==> src/rtl/acq_trigger_sequencer_if.sv <==
// Bus bundle for acq_trigger_sequencer: event inputs, configuration, and
// status outputs. The i_/o_ prefixes are from the sequencer's point of view.
interface acq_trigger_sequencer_if #(
  parameter int NUM_EVENTS    = 8,
  parameter int COUNT_WIDTH   = 8,
  parameter int TIMEOUT_WIDTH = 16
);
  logic                     i_cke_tick;
  logic                     i_start;
  logic                     i_abort;
  logic [NUM_EVENTS-1:0]    i_event_in;
  logic [NUM_EVENTS-1:0]    i_start_mask;
  logic [NUM_EVENTS-1:0]    i_stop_mask;
  logic                     i_start_always;
  logic                     i_stop_always;
  logic [COUNT_WIDTH-1:0]   i_start_num;
  logic [COUNT_WIDTH-1:0]   i_stop_num;
  logic                     i_start_gate_en;
  logic                     i_stop_gate_en;
  logic                     i_start_gate;
  logic                     i_stop_gate;
  logic                     i_mem_full;
  logic [TIMEOUT_WIDTH-1:0] i_timeout_ticks;
  logic                     o_waiting;
  logic                     o_acquiring;
  logic                     o_done;
  logic [1:0]               o_done_reason;
  logic [COUNT_WIDTH-1:0]   o_stop_evt_count;

  // Side that drives events/configuration (detectors, register file).
  modport master (
    output i_cke_tick, i_start, i_abort, i_event_in, i_start_mask, i_stop_mask,
           i_start_always, i_stop_always, i_start_num, i_stop_num,
           i_start_gate_en, i_stop_gate_en, i_start_gate, i_stop_gate,
           i_mem_full, i_timeout_ticks,
    input  o_waiting, o_acquiring, o_done, o_done_reason, o_stop_evt_count
  );

  // Sequencer side.
  modport slave (
    input  i_cke_tick, i_start, i_abort, i_event_in, i_start_mask, i_stop_mask,
           i_start_always, i_stop_always, i_start_num, i_stop_num,
           i_start_gate_en, i_stop_gate_en, i_start_gate, i_stop_gate,
           i_mem_full, i_timeout_ticks,
    output o_waiting, o_acquiring, o_done, o_done_reason, o_stop_evt_count
  );
endinterface

==> src/rtl/acq_trigger_sequencer.sv <==
// Acquisition start/stop sequencer: arm -> start gate -> wait for start
// matches -> stop gate -> acquire until stop matches / mem full / abort.
// Optional wait timeout is built only when ACQ_TIMEOUT_EN is defined.
//
// state        | meaning
// S_IDLE       | disarmed, waiting for START
// S_GATE_START | armed, waiting for START_GATE pulse
// S_WAIT       | counting start matches
// S_GATE_STOP  | start reached, waiting for STOP_GATE pulse
// S_ACQ        | acquiring, counting stop matches
module acq_trigger_sequencer #(
  parameter int NUM_EVENTS    = 8,
  parameter int COUNT_WIDTH   = 8,
  parameter int TIMEOUT_WIDTH = 16
) (
  input  logic                  i_clk_master,
  input  logic                  i_reset,
  acq_trigger_sequencer_if.slave bus
);

  localparam logic [2:0] S_IDLE       = 3'd0;
  localparam logic [2:0] S_GATE_START = 3'd1;
  localparam logic [2:0] S_WAIT       = 3'd2;
  localparam logic [2:0] S_GATE_STOP  = 3'd3;
  localparam logic [2:0] S_ACQ        = 3'd4;

  localparam logic [1:0] R_STOP    = 2'b00;
  localparam logic [1:0] R_MEMFULL = 2'b01;
  localparam logic [1:0] R_ABORT   = 2'b10;
  localparam logic [1:0] R_TIMEOUT = 2'b11;

  localparam logic [COUNT_WIDTH-1:0] CNT_MAX = '1;

  logic [2:0]             r_state;
  logic [COUNT_WIDTH-1:0] r_scount;
  logic [COUNT_WIDTH-1:0] r_ecount;
  logic [COUNT_WIDTH-1:0] r_stop_evt_count;
  logic                   r_done;
  logic [1:0]             r_done_reason;

  logic w_start_match;
  logic w_stop_match;
  logic w_arm;
  logic w_in_wait;
  logic w_timeout;

  // Event matching and arm qualification.
  always_comb begin
    w_start_match = bus.i_start_always | (|(bus.i_event_in & bus.i_start_mask));
    w_stop_match  = bus.i_stop_always  | (|(bus.i_event_in & bus.i_stop_mask));
    w_arm         = (r_state == S_IDLE) && bus.i_start && !bus.i_abort;
    w_in_wait     = (r_state == S_GATE_START) || (r_state == S_WAIT);
  end

`ifdef ACQ_TIMEOUT_EN
  logic [TIMEOUT_WIDTH-1:0] r_tcount;
  logic [TIMEOUT_WIDTH-1:0] w_tcount_nxt;

  // Timeout fires on the edge where the tick count reaches TIMEOUT_TICKS.
  always_comb begin
    w_tcount_nxt = r_tcount + {{(TIMEOUT_WIDTH-1){1'b0}}, bus.i_cke_tick};
    w_timeout    = w_in_wait && (bus.i_timeout_ticks != '0) &&
                   (w_tcount_nxt == bus.i_timeout_ticks);
  end

  // Tick counter spans both waiting states; cleared only when arming.
  always_ff @(posedge i_clk_master or posedge i_reset) begin
    if (i_reset) begin
      r_tcount <= '0;
    end else if (w_arm) begin
      r_tcount <= '0;
    end else if (w_in_wait) begin
      r_tcount <= w_tcount_nxt;
    end
  end
`else
  logic w_unused_timeout;
  assign w_timeout        = 1'b0;
  assign w_unused_timeout = ^{bus.i_cke_tick, bus.i_timeout_ticks};
`endif

  // Sequencer FSM with counters, DONE pulse and termination reason.
  always_ff @(posedge i_clk_master or posedge i_reset) begin
    if (i_reset) begin
      r_state          <= S_IDLE;
      r_scount         <= '0;
      r_ecount         <= '0;
      r_stop_evt_count <= '0;
      r_done           <= 1'b0;
      r_done_reason    <= R_STOP;
    end else begin
      r_done <= 1'b0;
      case (r_state)
        S_IDLE: begin
          if (w_arm) begin
            r_scount         <= bus.i_start_num;
            r_ecount         <= bus.i_stop_num;
            r_stop_evt_count <= '0;
            r_state          <= bus.i_start_gate_en ? S_GATE_START : S_WAIT;
          end
        end
        S_GATE_START, S_WAIT: begin
          if (bus.i_abort) begin
            r_state       <= S_IDLE;
            r_done        <= 1'b1;
            r_done_reason <= R_ABORT;
          end else if (w_timeout) begin
            r_state       <= S_IDLE;
            r_done        <= 1'b1;
            r_done_reason <= R_TIMEOUT;
          end else if (r_state == S_GATE_START) begin
            if (bus.i_start_gate) begin
              r_state <= S_WAIT;
            end
          end else if (w_start_match) begin
            if (r_scount != '0) begin
              r_scount <= r_scount - 1'b1;
            end else begin
              r_state <= bus.i_stop_gate_en ? S_GATE_STOP : S_ACQ;
            end
          end
        end
        S_GATE_STOP: begin
          if (bus.i_abort) begin
            r_state       <= S_IDLE;
            r_done        <= 1'b1;
            r_done_reason <= R_ABORT;
          end else if (bus.i_stop_gate) begin
            r_state <= S_ACQ;
          end
        end
        S_ACQ: begin
          if (bus.i_abort) begin
            r_state       <= S_IDLE;
            r_done        <= 1'b1;
            r_done_reason <= R_ABORT;
          end else if (bus.i_mem_full) begin
            r_state       <= S_IDLE;
            r_done        <= 1'b1;
            r_done_reason <= R_MEMFULL;
          end else if (w_stop_match) begin
            if (r_stop_evt_count != CNT_MAX) begin
              r_stop_evt_count <= r_stop_evt_count + 1'b1;
            end
            if (r_ecount != '0) begin
              r_ecount <= r_ecount - 1'b1;
            end else begin
              r_state       <= S_IDLE;
              r_done        <= 1'b1;
              r_done_reason <= R_STOP;
            end
          end
        end
        default: r_state <= S_IDLE;
      endcase
    end
  end

  assign bus.o_waiting        = w_in_wait;
  assign bus.o_acquiring      = (r_state == S_GATE_STOP) || (r_state == S_ACQ);
  assign bus.o_done           = r_done;
  assign bus.o_done_reason    = r_done_reason;
  assign bus.o_stop_evt_count = r_stop_evt_count;

endmodule

==> src/flat_wrapper.sv <==
// flat-port wrapper written by rule: the top's interface ports become plain ports
module acq_trigger_sequencer_flat 
#(
  parameter int NUM_EVENTS    = 8,
  parameter int COUNT_WIDTH   = 8,
  parameter int TIMEOUT_WIDTH = 16
)
  (i_clk_master, i_reset, bus_i_cke_tick, bus_i_start, bus_i_abort, bus_i_event_in, bus_i_start_mask, bus_i_stop_mask, bus_i_start_always, bus_i_stop_always, bus_i_start_num, bus_i_stop_num, bus_i_start_gate_en, bus_i_stop_gate_en, bus_i_start_gate, bus_i_stop_gate, bus_i_mem_full, bus_i_timeout_ticks, bus_o_waiting, bus_o_acquiring, bus_o_done, bus_o_done_reason, bus_o_stop_evt_count);
  acq_trigger_sequencer_if #(.NUM_EVENTS(NUM_EVENTS), .COUNT_WIDTH(COUNT_WIDTH), .TIMEOUT_WIDTH(TIMEOUT_WIDTH)) bus_i ();
  input  logic i_clk_master;
  input  logic i_reset;
  input wire logic [$bits(bus_i.i_cke_tick)-1:0] bus_i_cke_tick;
  input wire logic [$bits(bus_i.i_start)-1:0] bus_i_start;
  input wire logic [$bits(bus_i.i_abort)-1:0] bus_i_abort;
  input wire logic [$bits(bus_i.i_event_in)-1:0] bus_i_event_in;
  input wire logic [$bits(bus_i.i_start_mask)-1:0] bus_i_start_mask;
  input wire logic [$bits(bus_i.i_stop_mask)-1:0] bus_i_stop_mask;
  input wire logic [$bits(bus_i.i_start_always)-1:0] bus_i_start_always;
  input wire logic [$bits(bus_i.i_stop_always)-1:0] bus_i_stop_always;
  input wire logic [$bits(bus_i.i_start_num)-1:0] bus_i_start_num;
  input wire logic [$bits(bus_i.i_stop_num)-1:0] bus_i_stop_num;
  input wire logic [$bits(bus_i.i_start_gate_en)-1:0] bus_i_start_gate_en;
  input wire logic [$bits(bus_i.i_stop_gate_en)-1:0] bus_i_stop_gate_en;
  input wire logic [$bits(bus_i.i_start_gate)-1:0] bus_i_start_gate;
  input wire logic [$bits(bus_i.i_stop_gate)-1:0] bus_i_stop_gate;
  input wire logic [$bits(bus_i.i_mem_full)-1:0] bus_i_mem_full;
  input wire logic [$bits(bus_i.i_timeout_ticks)-1:0] bus_i_timeout_ticks;
  output wire logic [$bits(bus_i.o_waiting)-1:0] bus_o_waiting;
  output wire logic [$bits(bus_i.o_acquiring)-1:0] bus_o_acquiring;
  output wire logic [$bits(bus_i.o_done)-1:0] bus_o_done;
  output wire logic [$bits(bus_i.o_done_reason)-1:0] bus_o_done_reason;
  output wire logic [$bits(bus_i.o_stop_evt_count)-1:0] bus_o_stop_evt_count;
  assign bus_i.i_cke_tick = bus_i_cke_tick;
  assign bus_i.i_start = bus_i_start;
  assign bus_i.i_abort = bus_i_abort;
  assign bus_i.i_event_in = bus_i_event_in;
  assign bus_i.i_start_mask = bus_i_start_mask;
  assign bus_i.i_stop_mask = bus_i_stop_mask;
  assign bus_i.i_start_always = bus_i_start_always;
  assign bus_i.i_stop_always = bus_i_stop_always;
  assign bus_i.i_start_num = bus_i_start_num;
  assign bus_i.i_stop_num = bus_i_stop_num;
  assign bus_i.i_start_gate_en = bus_i_start_gate_en;
  assign bus_i.i_stop_gate_en = bus_i_stop_gate_en;
  assign bus_i.i_start_gate = bus_i_start_gate;
  assign bus_i.i_stop_gate = bus_i_stop_gate;
  assign bus_i.i_mem_full = bus_i_mem_full;
  assign bus_i.i_timeout_ticks = bus_i_timeout_ticks;
  assign bus_o_waiting = bus_i.o_waiting;
  assign bus_o_acquiring = bus_i.o_acquiring;
  assign bus_o_done = bus_i.o_done;
  assign bus_o_done_reason = bus_i.o_done_reason;
  assign bus_o_stop_evt_count = bus_i.o_stop_evt_count;
  acq_trigger_sequencer #(.NUM_EVENTS(NUM_EVENTS), .COUNT_WIDTH(COUNT_WIDTH), .TIMEOUT_WIDTH(TIMEOUT_WIDTH)) u_core (.i_clk_master(i_clk_master), .i_reset(i_reset), .bus(bus_i));
endmodule
==> config.mk <==
export PLATFORM = asap7
export DESIGN_NAME = acq_trigger_sequencer_flat
export DESIGN_NICKNAME = d
export VERILOG_FILES = /design/src/rtl/acq_trigger_sequencer_if.sv /design/src/rtl/acq_trigger_sequencer.sv /design/src/flat_wrapper.sv
export SDC_FILE = /design/constraint.sdc
export NUM_CORES = 1
export LEC_CHECK = 0
export ABC_CLOCK_PERIOD_IN_PS = 559
export BUFFER_PORTS_ARGS = -buffer_cell BUFx2_ASAP7_75t_R
export CORE_ASPECT_RATIO = 1.4
export CORE_UTILIZATION = 55
export CORNER = BC
export DETAILED_ROUTE_END_ITERATION = 7
export PLACE_DENSITY = 0.86
export SETUP_SLACK_MARGIN = 30.0
export SYNTH_ARGS = -nofsm -noshare
export SYNTH_HDL_FRONTEND = slang
export SYNTH_SLANG_ARGS = --single-unit
==> constraint.sdc <==
# times in ps, capacitances in fF
create_clock -name i_clk_master -period 559 [get_ports i_clk_master]
set_input_delay 83.85 -clock i_clk_master [delete_from_list [all_inputs] [get_ports i_clk_master]]
set_output_delay 83.85 -clock i_clk_master [all_outputs]
set_load 10 [all_outputs]
==> run_results.csv, run 1 <==
group,metric,value,unit
status,status,"complete, no violations",
timing,slew_headroom,41.96,%
power_and_ir_drop,fin_total_pwr,0.0005000,W
drt,drc,0,
clocking,cts_resized,0,
clocking,cts_max_path_buffers,2,
drt,wire_per_inst,1.668,microns
clocking,clkSinkCount,30,
timing,fin_crit_sh,60.72,%
global_routing,grt_pass1_vias,2566,
final_layout,n_antenna_cell,0,
drt,via_per_inst,6.619,
timing,hold_violations,0,
timing,finalClockSkew,2.916,ps
drt,drt-total-wl,647,microns
floorplanning,chipWidth,8.383,microns
worst_setup_path,startpoint,"u_core.r_state[1]$_DFFE_PP0P_",
timing,rsz0062_at_grt,"false",
clocking,clk_pin_slew,21,ps
placed_design,placed_area,38.10,sq um
final_layout,fillers,293,
timing,fin_hold_ws,39.16,ps
clocking,cts_hold_buf,0,
clocking,cts_setup_buffers,0,
worst_setup_path,r2r-start,"u_core.r_state[1]$_DFFE_PP0P_",
yosys,netlist_instances,235,
global_routing,grt.overflow.total,0,
power_and_ir_drop,powerDensity,12830,nW/um^2
clocking,cts_tree,"done",
worst_setup_path,path_cells,"XOR2x2, NAND2x1, INVx4, BUFx2",
floorplanning,ios,81,
yosys,synth.distinct_cells,41,
worst_setup_path,critPathLaunchType,"register",
worst_hold_path,min_from,"u_core.bus.o_done_reason[0]$_DFFE_PP0P_",
timing,setup_viol,0,
worst_setup_path,worstPathArrival,256,ps
placed_design,gp_congestion,0.5520,
worst_setup_path,worstPathRequired,475,ps
timing,maxSlewViolCount,0,
power_and_ir_drop,ir_drop,2739,uV
clocking,cts_max_level,2,
floorplanning,core.rowCount,32,
drt,drtIter0Drc,56,
worst_setup_path,critical_path.max_fanout,15,
yosys,synth-seq-cells,30,
placed_design,dp_hpwl,513.9,microns
worst_setup_path,max_stage_delay,78,ps
timing,fmax,2.946,GHz
worst_setup_path,crit_slowest_cell,"DFFASRHQNx1",
floorplanning,start_util,57.48,%
timing,worst_pin_slew,185.7,ps
run,maxCapViolations,0,
clocking,clk_latency,37,ps
global_routing,grt_start_max_net_pins,31,
yosys,yosysWarnings,1,
global_routing,grt_pass1_wl,1072,microns
drt,ant_nets,0,
final_layout,area_growth,24.26,%
timing,finalSetupTns,0,ps
clocking,cts_buffers,5,
final_layout,drive_gt1_share,34.26,%
final_layout,final_nets,391,
placed_design,io_buffers,63,
yosys,synth.avg_cell_area,0.1335,sq um
worst_setup_path,cp-end-kind,"output port",
worst_hold_path,hold_class,"register to register",
yosys,async_flop_share,100.0,%
final_layout,fin_area,38.99,sq um
yosys,synth_flop_cell,"DFFASRHQNx1",
clocking,cts-root-buf,"BUFx2",
yosys,ys_seq_area_share,36.25,%
timing,min_period,339.4,ps
yosys,netlist_area,31.38,sq um
drt,route.vias.total,2568,
floorplanning,die_h,10.94,microns
floorplanning,core_area,54.59,sq um
floorplanning,die_area,91.68,sq um
global_routing,grt_usage,9.025,%
power_and_ir_drop,p_leak,18.22,nW
drt,firstDrtPassIters,4,
worst_setup_path,worst-setup-path-type,"register to output port",
[worst max-delay path: cells and delay by family, from the launching register on]
kind,cells,cell delay [ps]
flip-flops,1,78
buffers and inverters,2,53
AND/OR/NAND/NOR,1,49
XOR/XNOR,1,33
[layout by cell type, fill, tap and decap left out, types with 3 or more instances in the layout]
master and n:
BUFx2 68, INVx1 33, DFFASRHQNx1 30, TIEHIx1 30, AO21x1 26, OAI21x1 13
NAND2x1 12, AND3x1 11, AO22x1 10, AND2x2 10, AND4x1 9, AOI21x1 8
NOR2x1 6, OA211x2 6, AOI22x1 6, OA21x2 5, OR4x1 5, OR3x1 5
OAI22x1 4, AO21x2 3, BUFx8 3
[routing by layer]
metal	GRT usage [%]	vias to the layer above	routed length (microns)
M7	0	-	0
M6	0	0	0
M3	19.70	181	339
M4	3.011	53	59
M2	16.35	1349	192
M5	4.872	0	55
M1	-	985	-
[final timing paths]
path,cells after the start,slack (ps),end
worst max-delay path,4,220,bus_o_waiting
worst min-delay path,1,39,u_core.bus.o_done_reason[0]$_DFFE_PP0P_
worst max register to register,6,257,u_core.r_ecount[0]$_DFFE_PP0P_
worst min register to register,1,39,u_core.bus.o_done_reason[0]$_DFFE_PP0P_
max in group asynchronous,2,438,u_core.r_scount[5]$_DFFE_PP0P_
min in group asynchronous,2,92,u_core.bus.o_stop_evt_count[5]$_DFFE_PP0P_
[cell type report]
type | instances | area (sq um) | share of cell area, %
timing repair buffer | 63 | 4.593 | 11.78
sequential | 30 | 11.37 | 29.17
multi-input combinational | 158 | 17.36 | 44.54
inverter | 35 | 1.589 | 4.076
tie | 30 | 1.312 | 3.366
clock buffer | 8 | 0.8894 | 2.281
tap | 64 | 1.866 | 4.787
[synth_stat cells, drive strengths merged, types with 4 or more instances]
library cell	n	share of area [%]
AND2	11	3.3
AND3	11	3.1
AND4	11	3.7
AO21	29	8.2
AO22	11	4.6
AOI21	8	3.0
AOI22	6	2.8
BUF	11	3.2
DFFASRHQN	30	36
INV	35	5.1
NAND2	13	3.8
NOR2	6	1.7
OA21	5	1.6
OA211	6	2.2
OAI21	13	4.8
OAI22	4	1.9
OR3	5	1.4
OR4	6	2.0
[through the flow]
stage	util, %	setup slack, ps	std cells
4_1_cts	71.42	219.7	388
2_1_floorplan	-	317.5	264
3_5_place_dp	69.79	262.9	380
6_report	71.42	219.6	388
5_1_grt	71.42	209.9	388
3_3_place_gp	69.79	264.2	380
[power by group]
group          internal (W)   total, W  switching [W]
Sequential         0.000111   0.000157      0.0000453
Combinational      0.000119   0.000280       0.000160
Clock             0.0000360  0.0000637      0.0000277
Total              0.000267   0.000500       0.000233
[cells by family after synthesis]
group	share of synthesized area (%)
compound gates	32.81
xor+xnor	1.580
simple gates	20.96
buf+inv	8.271
other cells	0.1394
flops	36.25
[state kept, by name (all words and copies together) (netlist names)]
| register | cells |
|---|---|
| u_core.r_state | 3 |
| u_core.r_scount | 8 |
| u_core.bus.o_stop_evt_count | 8 |
| u_core.bus.o_done | 1 |
| u_core.bus.o_done_reason | 2 |
| u_core.r_ecount | 8 |
No activity file was read; power rests on OpenSTA's default activity.
==> run 2, diff against run 1 <==
--- a/config.mk
+++ b/config.mk
@@ -5,13 +5,13 @@
 export SDC_FILE = /design/constraint.sdc
 export NUM_CORES = 1
 export LEC_CHECK = 0
-export ABC_CLOCK_PERIOD_IN_PS = 559
+export ABC_CLOCK_PERIOD_IN_PS = 290
 export BUFFER_PORTS_ARGS = -buffer_cell BUFx2_ASAP7_75t_R
 export CORE_ASPECT_RATIO = 1.4
-export CORE_UTILIZATION = 55
+export CORE_UTILIZATION = 47
 export CORNER = BC
 export DETAILED_ROUTE_END_ITERATION = 7
-export PLACE_DENSITY = 0.86
+export PLACE_DENSITY = 0.78
 export SETUP_SLACK_MARGIN = 30.0
 export SYNTH_ARGS = -nofsm -noshare
 export SYNTH_HDL_FRONTEND = slang
==> constraint.sdc (replaced) <==
# times in ps, capacitances in fF
create_clock -name i_clk_master -period 290 [get_ports i_clk_master]
set_input_delay 43.5 -clock i_clk_master [delete_from_list [all_inputs] [get_ports i_clk_master]]
set_output_delay 43.5 -clock i_clk_master [all_outputs]
set_load 10 [all_outputs]
==> run 2 against run 1 <==
  * Sequential share of layout area is 0.36 points lower
  * Cell area up 1.2%
  * Via count is 1.1% higher
  * Clock skew rose by 0.49 ps
  * Largest cell class unchanged
  * Largest power group unchanged
  * Highest routed layer unchanged
==> run_results.csv, run 2 (synthesis gave the netlist of run 1 again) <==
group,metric,value,unit
final_layout,n_antenna_cell,0,
worst_setup_path,worst-setup-path-type,"register to register",
floorplanning,die_h,11.67,microns
timing,hold_violations,0,
drt,drc,0,
timing,fin_crit_sh,82.20,%
worst_setup_path,worstPathArrival,261,ps
timing,finalClockSkew,3.407,ps
worst_setup_path,critPathTopFamily,"compound AO/OA/AOI/OAI gates",
global_routing,grt_usage,8.088,%
final_layout,seqCellArea,11.37,sq um
floorplanning,core.rowCount,35,
worst_setup_path,worstPathRequired,313,ps
power_and_ir_drop,p_int,0.0005186,W
placed_design,io_buffers,63,
clocking,cts-root-buf,"BUFx2",
clocking,cts_buffers,5,
power_and_ir_drop,powerDensity,24640,nW/um^2
drt,wl_m4,53,microns
timing,rsz0062_at_grt,"false",
worst_setup_path,critPathLaunchType,"register",
placed_design,gp_congestion,0.5893,
clocking,cts_setup_buffers,0,
worst_setup_path,critical_path.max_fanout,15,
clocking,cts_tree,"done",
drt,via_per_inst,6.520,
floorplanning,ios,81,
floorplanning,chipWidth,8.905,microns
clocking,cts_hold_buf,0,
worst_setup_path,critical_path_buf_inv_count,0,
floorplanning,start_util,48.41,%
global_routing,grt.overflow.total,0,
status,status,"complete, no violations",
clocking,cts_max_level,2,
run,maxCapViolations,0,
final_layout,final_cell_mix,"69 x BUFx2, 33 x INVx1, 30 x DFFASRHQNx1, 30 x TIEHIx1, 26 x AO21x1",
power_and_ir_drop,p_leak,18.57,nW
power_and_ir_drop,pwr-share-comb,58.1,%
drt,drtIter0Drc,35,
clocking,clk_latency,37,ps
clocking,clk_pin_slew,21,ps
global_routing,grt_start_max_net_pins,31,
worst_setup_path,reg2reg_slack,52,ps
timing,fin_hold_ws,17.93,ps
timing,maxSlewViolCount,0,
drt,drt-m2-wl,204,microns
final_layout,multi_input_area,17.36,sq um
worst_hold_path,hold_class,"input pin to register",
final_layout,fillers,378,
timing,fmax,4.195,GHz
timing,finalSetupTns,0,ps
final_layout,drive_gt1_share,35.06,%
timing,slew_headroom,42.58,%
power_and_ir_drop,power_frac_seq,29.5,%
power_and_ir_drop,sw_frac_of_total,46.67,%
worst_setup_path,max_stage_delay,61,ps
drt,ant_nets,0,
final_layout,final_nets,395,
worst_setup_path,path_cells,"AND2x4, NAND2x2, OAI21x1, OAI22x1, OAI21x1, AOI22x1",
power_and_ir_drop,switchingPower,0.0004539,W
clocking,cts_max_path_buffers,2,
placed_design,dp_hpwl,522.7,microns
timing,worst_pin_slew,183.7,ps
worst_setup_path,cp-end-kind,"register",
final_layout,final_common_cell,"BUFx2",
worst_setup_path,cp_common_cell,"OAI21x1",
global_routing,grt_pass1_wl,1090,microns
clocking,clkSinkCount,30,
drt,wire_per_inst,1.656,microns
timing,min_period,238.4,ps
floorplanning,die_area,103.9,sq um
power_and_ir_drop,fin_total_pwr,0.0009725,W
drt,wl_m3,346,microns
timing,setup_viol,0,
global_routing,grt_pass1_vias,2608,
clocking,cts_resized,0,
worst_setup_path,crit_slowest_cell,"DFFASRHQNx1",
power_and_ir_drop,ir_drop,5229,uV
drt,firstDrtPassIters,4,
drt,drt-total-wl,659,microns
floorplanning,core_area,64.81,sq um
power_and_ir_drop,clockPowerShare,12.4,%
final_layout,area_growth,25.79,%
drt,route.vias.total,2595,
-- run 2: worst reg2reg max path, stage by stage, from the launching register on --
cell and delay (ps):
DFFASRHQNx1 61, AND2x4 27, NAND2x2 29, OAI21x1 13
OAI22x1 56, OAI21x1 25, AOI22x1 14
-- run 2: layout make-up --
| cell class | count | area share [%] |
|---|---|---|
| Inverter | 35 | 4.027 |
| Sequential cell | 30 | 28.81 |
| Clock buffer | 8 | 2.143 |
| Multi-Input combinational cell | 158 | 44.00 |
| Tap cell | 70 | 5.172 |
| Tie cell | 30 | 3.325 |
| Timing Repair Buffer | 67 | 12.52 |
-- run 2: metal layers --
| layer | part of all wire, % | GRT usage, % |
|---|---|---|
| M7 | 0 | 0 |
| M6 | 0 | 0 |
| M5 | 8.3 | 3.726 |
| M2 | 31 | 14.59 |
| M3 | 53 | 18.20 |
| M4 | 8.0 | 2.744 |
-- run 2: power groups by stage --
stage | Clock [W] | Combinational, W | Sequential (W)
after CTS | 0.000120 | 0.000565 | 0.000286
final | 0.000120 | 0.000565 | 0.000287
after global routing | 0.000125 | 0.000588 | 0.000291
after floorplan | 0 | 0.000521 | 0.000269
after global placement | 0 | 0.000558 | 0.000289
after detailed placement | 0 | 0.000564 | 0.000291
-- run 2: per-stage QoR --
| step | setup slack, ps | instance area (sq um) | util (%) | cells |
|---|---|---|---|---|
| 2_1_floorplan | 81.62 | 32.64 | - | 264 |
| 3_3_place_gp | 59.21 | 38.62 | 59.60 | 390 |
| 3_5_place_dp | 57.63 | 38.62 | 59.60 | 390 |
| 4_1_cts | 53.64 | 39.47 | 60.90 | 398 |
| 5_1_grt | 45.47 | 39.47 | 60.90 | 398 |
| 6_report | 51.63 | 39.47 | 60.90 | 398 |
-- run 2: worst paths after layout --
kind                            cells after the start                                          to                               startpoint
worst max-delay path                                6              u_core.r_ecount[0]$_DFFE_PP0P_            u_core.r_state[1]$_DFFE_PP0P_
worst min-delay path                                2              u_core.r_ecount[7]$_DFFE_PP0P_                        bus_i_stop_num[7]
worst max register to register                      6              u_core.r_ecount[0]$_DFFE_PP0P_            u_core.r_state[1]$_DFFE_PP0P_
worst min register to register                      1     u_core.bus.o_done_reason[0]$_DFFE_PP0P_  u_core.bus.o_done_reason[0]$_DFFE_PP0P_
max in group asynchronous                           2               u_core.r_state[2]$_DFFE_PP0P_                                  i_reset
min in group asynchronous                           2  u_core.bus.o_stop_evt_count[2]$_DFFE_PP0P_                                  i_reset
==> run 3, diff against run 2 <==
--- a/config.mk
+++ b/config.mk
@@ -5,7 +5,7 @@
 export SDC_FILE = /design/constraint.sdc
 export NUM_CORES = 1
 export LEC_CHECK = 0
-export ABC_CLOCK_PERIOD_IN_PS = 290
+export ABC_CLOCK_PERIOD_IN_PS = 210
 export BUFFER_PORTS_ARGS = -buffer_cell BUFx2_ASAP7_75t_R
 export CORE_ASPECT_RATIO = 1.4
 export CORE_UTILIZATION = 47
==> constraint.sdc (replaced) <==
# times in ps, capacitances in fF
create_clock -name i_clk_master -period 210 [get_ports i_clk_master]
set_input_delay 31.5 -clock i_clk_master [delete_from_list [all_inputs] [get_ports i_clk_master]]
set_output_delay 31.5 -clock i_clk_master [all_outputs]
set_load 10 [all_outputs]
==> run 3 against run 2 <==
  * Maximum frequency grew 18%
  * Sequential share of layout area fell by 3.6 points
  * First-iteration DRC count rose by 37%
  * Utilization rose by 8.6 points
  * Die area unchanged
  * Worst hold slack lost 11 ps
  * Setup slack got worse by 44 ps
  * Largest cell class unchanged
==> run_results.csv, run 3 (synthesis gave the netlist of run 1 again) <==
group,metric,value,unit
timing,rsz0062_at_grt,"true",
power_and_ir_drop,p_leak,25.06,nW
drt,wl_m3,400,microns
clocking,cts_max_level,2,
floorplanning,chipWidth,8.905,microns
worst_setup_path,critPathLaunchType,"register",
final_layout,final_cell_mix,"68 x BUFx2, 41 x BUFx3, 32 x INVx1",
drt,route.vias.total,2804,
worst_setup_path,worst-setup-path-type,"register to register",
global_routing,grt_start_max_net_pins,31,
worst_setup_path,r2r-start,"u_core.r_state[1]$_DFFE_PP0P_",
floorplanning,start_util,48.41,%
worst_setup_path,reg2reg_depth,8,
final_layout,fin_util,69.54,%
timing,min_period,202.5,ps
drt,drc,0,
timing,hold_violations,0,
clocking,cts_hold_buf,0,
placed_design,placed_area,40.18,sq um
worst_setup_path,max_stage_delay,49,ps
global_routing,grt_usage,8.896,%
power_and_ir_drop,ir_drop,8844,uV
worst_hold_path,hold_path_depth,3,
placed_design,io_buffers,63,
drt,wl_m4,71,microns
drt,drt-total-wl,743,microns
final_layout,final_nets,444,
worst_setup_path,worstPathArrival,229,ps
final_layout,final_common_cell,"BUFx2",
power_and_ir_drop,powerDensity,36180,nW/um^2
worst_setup_path,worstPathRequired,237,ps
final_layout,area_growth,43.63,%
drt,wire_per_inst,1.662,microns
worst_setup_path,critical_path.max_fanout,6,
floorplanning,ios,81,
timing,slew_headroom,78.46,%
global_routing,grt_pass1_wl,1190,microns
clocking,cts_max_path_buffers,2,
global_routing,grt_pass1_vias,2820,
status,status,"complete, no violations",
run,maxCapViolations,0,
placed_design,dp_hpwl,523.3,microns
drt,drt-m2-wl,219,microns
worst_hold_path,hold_class,"input pin to register",
worst_setup_path,path_cells,"BUFx6f, BUFx3, INVx1, OR4x1, AO31x2, OA211x2, NOR2x1, AO21x2",
timing,maxSlewViolCount,0,
worst_setup_path,rr_endpoint,"u_core.r_state[1]$_DFFE_PP0P_",
floorplanning,die_h,11.67,microns
floorplanning,core.rowCount,35,
worst_setup_path,reg2reg_slack,7,ps
drt,firstDrtPassIters,4,
worst_hold_path,min_from,"bus_i_stop_num[3]",
clocking,cts-root-buf,"BUFx2",
drt,ant_nets,0,
timing,worst_pin_slew,68.94,ps
clocking,cts_buffers,5,
final_layout,fin_area,45.07,sq um
worst_setup_path,crit_slowest_cell,"DFFASRHQNx1",
floorplanning,die_area,103.9,sq um
global_routing,grt.overflow.total,0,
worst_hold_path,min_to,"u_core.r_ecount[3]$_DFFE_PP0P_",
clocking,clk_pin_slew,21,ps
clocking,clk_latency,37,ps
timing,finalSetupTns,0,ps
placed_design,gp_congestion,0.5075,
timing,setup_viol,0,
clocking,clkSinkCount,30,
floorplanning,core_area,64.81,sq um
timing,fin_hold_ws,6.552,ps
timing,fmax,4.937,GHz
clocking,cts_tree,"done",
final_layout,drive_gt1_share,45.09,%
power_and_ir_drop,fin_total_pwr,0.001630,W
drt,via_per_inst,6.273,
timing,finalClockSkew,3.108,ps
final_layout,n_antenna_cell,0,
timing,fin_crit_sh,96.44,%
drt,drtIter0Drc,48,
worst_setup_path,cp-end-kind,"register",
[run 3: how the worst max path moves through the flow]
stage                     slack (ps)                          start                                         end  cells after the start
after floorplan                    7  u_core.r_state[0]$_DFFE_PP0P_  u_core.bus.o_stop_evt_count[2]$_DFFE_PP0P_                      7
after global placement             6  u_core.r_state[2]$_DFFE_PP0P_              u_core.r_ecount[5]$_DFFE_PP0P_                      8
after detailed placement           7  u_core.r_state[2]$_DFFE_PP0P_              u_core.r_ecount[3]$_DFFE_PP0P_                      8
after CTS                          9  u_core.r_state[1]$_DFFE_PP0P_                               bus_o_waiting                      5
after global routing               4  u_core.r_state[1]$_DFFE_PP0P_                               bus_o_waiting                      5
final                              7  u_core.r_state[1]$_DFFE_PP0P_               u_core.r_state[1]$_DFFE_PP0P_                      8
[run 3: metal layers]
metal  track usage, %  part of all wire, %
M7                  0                    0
M6                  0                    0
M5              4.253                  7.0
M4              2.583                  9.6
M3              20.01                   54
M2              16.32                   29
[run 3: where the power goes]
| group | internal (W) | total, W | switching [W] |
|---|---|---|---|
| sequential | 0.000296 | 0.000364 | 0.0000684 |
| combinational | 0.000539 | 0.00110 | 0.000561 |
| clock | 0.0000912 | 0.000166 | 0.0000747 |
| total | 0.000926 | 0.00163 | 0.000704 |
[run 3: what timing repair did]
| action | CTS | global route |
|---|---|---|
| gates cloned | 2 | 0 |
| setup endpoints to repair | 28 | 30 |
| resized for setup | 23 | 3 |
| pin swaps | 22 | 13 |
| setup buffers | 18 | 14 |
[run 3: area by class of cell]
cell class	instances	area, sq um
fillers	341	19.74
multi-input cells	158	17.79
flip-flops and latches	30	11.37
repair buffers	116	10.09
well taps	70	2.041
inverters	35	1.618
tie cells	30	1.312
clock buffers	8	0.8456
[run 3: metrics by stage]
| stage | setup slack, ps | std cells |
|---|---|---|
| CTS | 8.945 | 433 |
| global placement | 6.002 | 405 |
| detailed placement | 6.651 | 405 |
| finish | 7.466 | 447 |
| global route | 3.991 | 447 |
| floorplan | 7.237 | 264 |
[run 3: critical path, delay by kind of cell (launching register included)]
family,cells,cell delay [ps]
simple gates,2,37
buf+inv,3,44
flops,1,49
compound gates,3,60
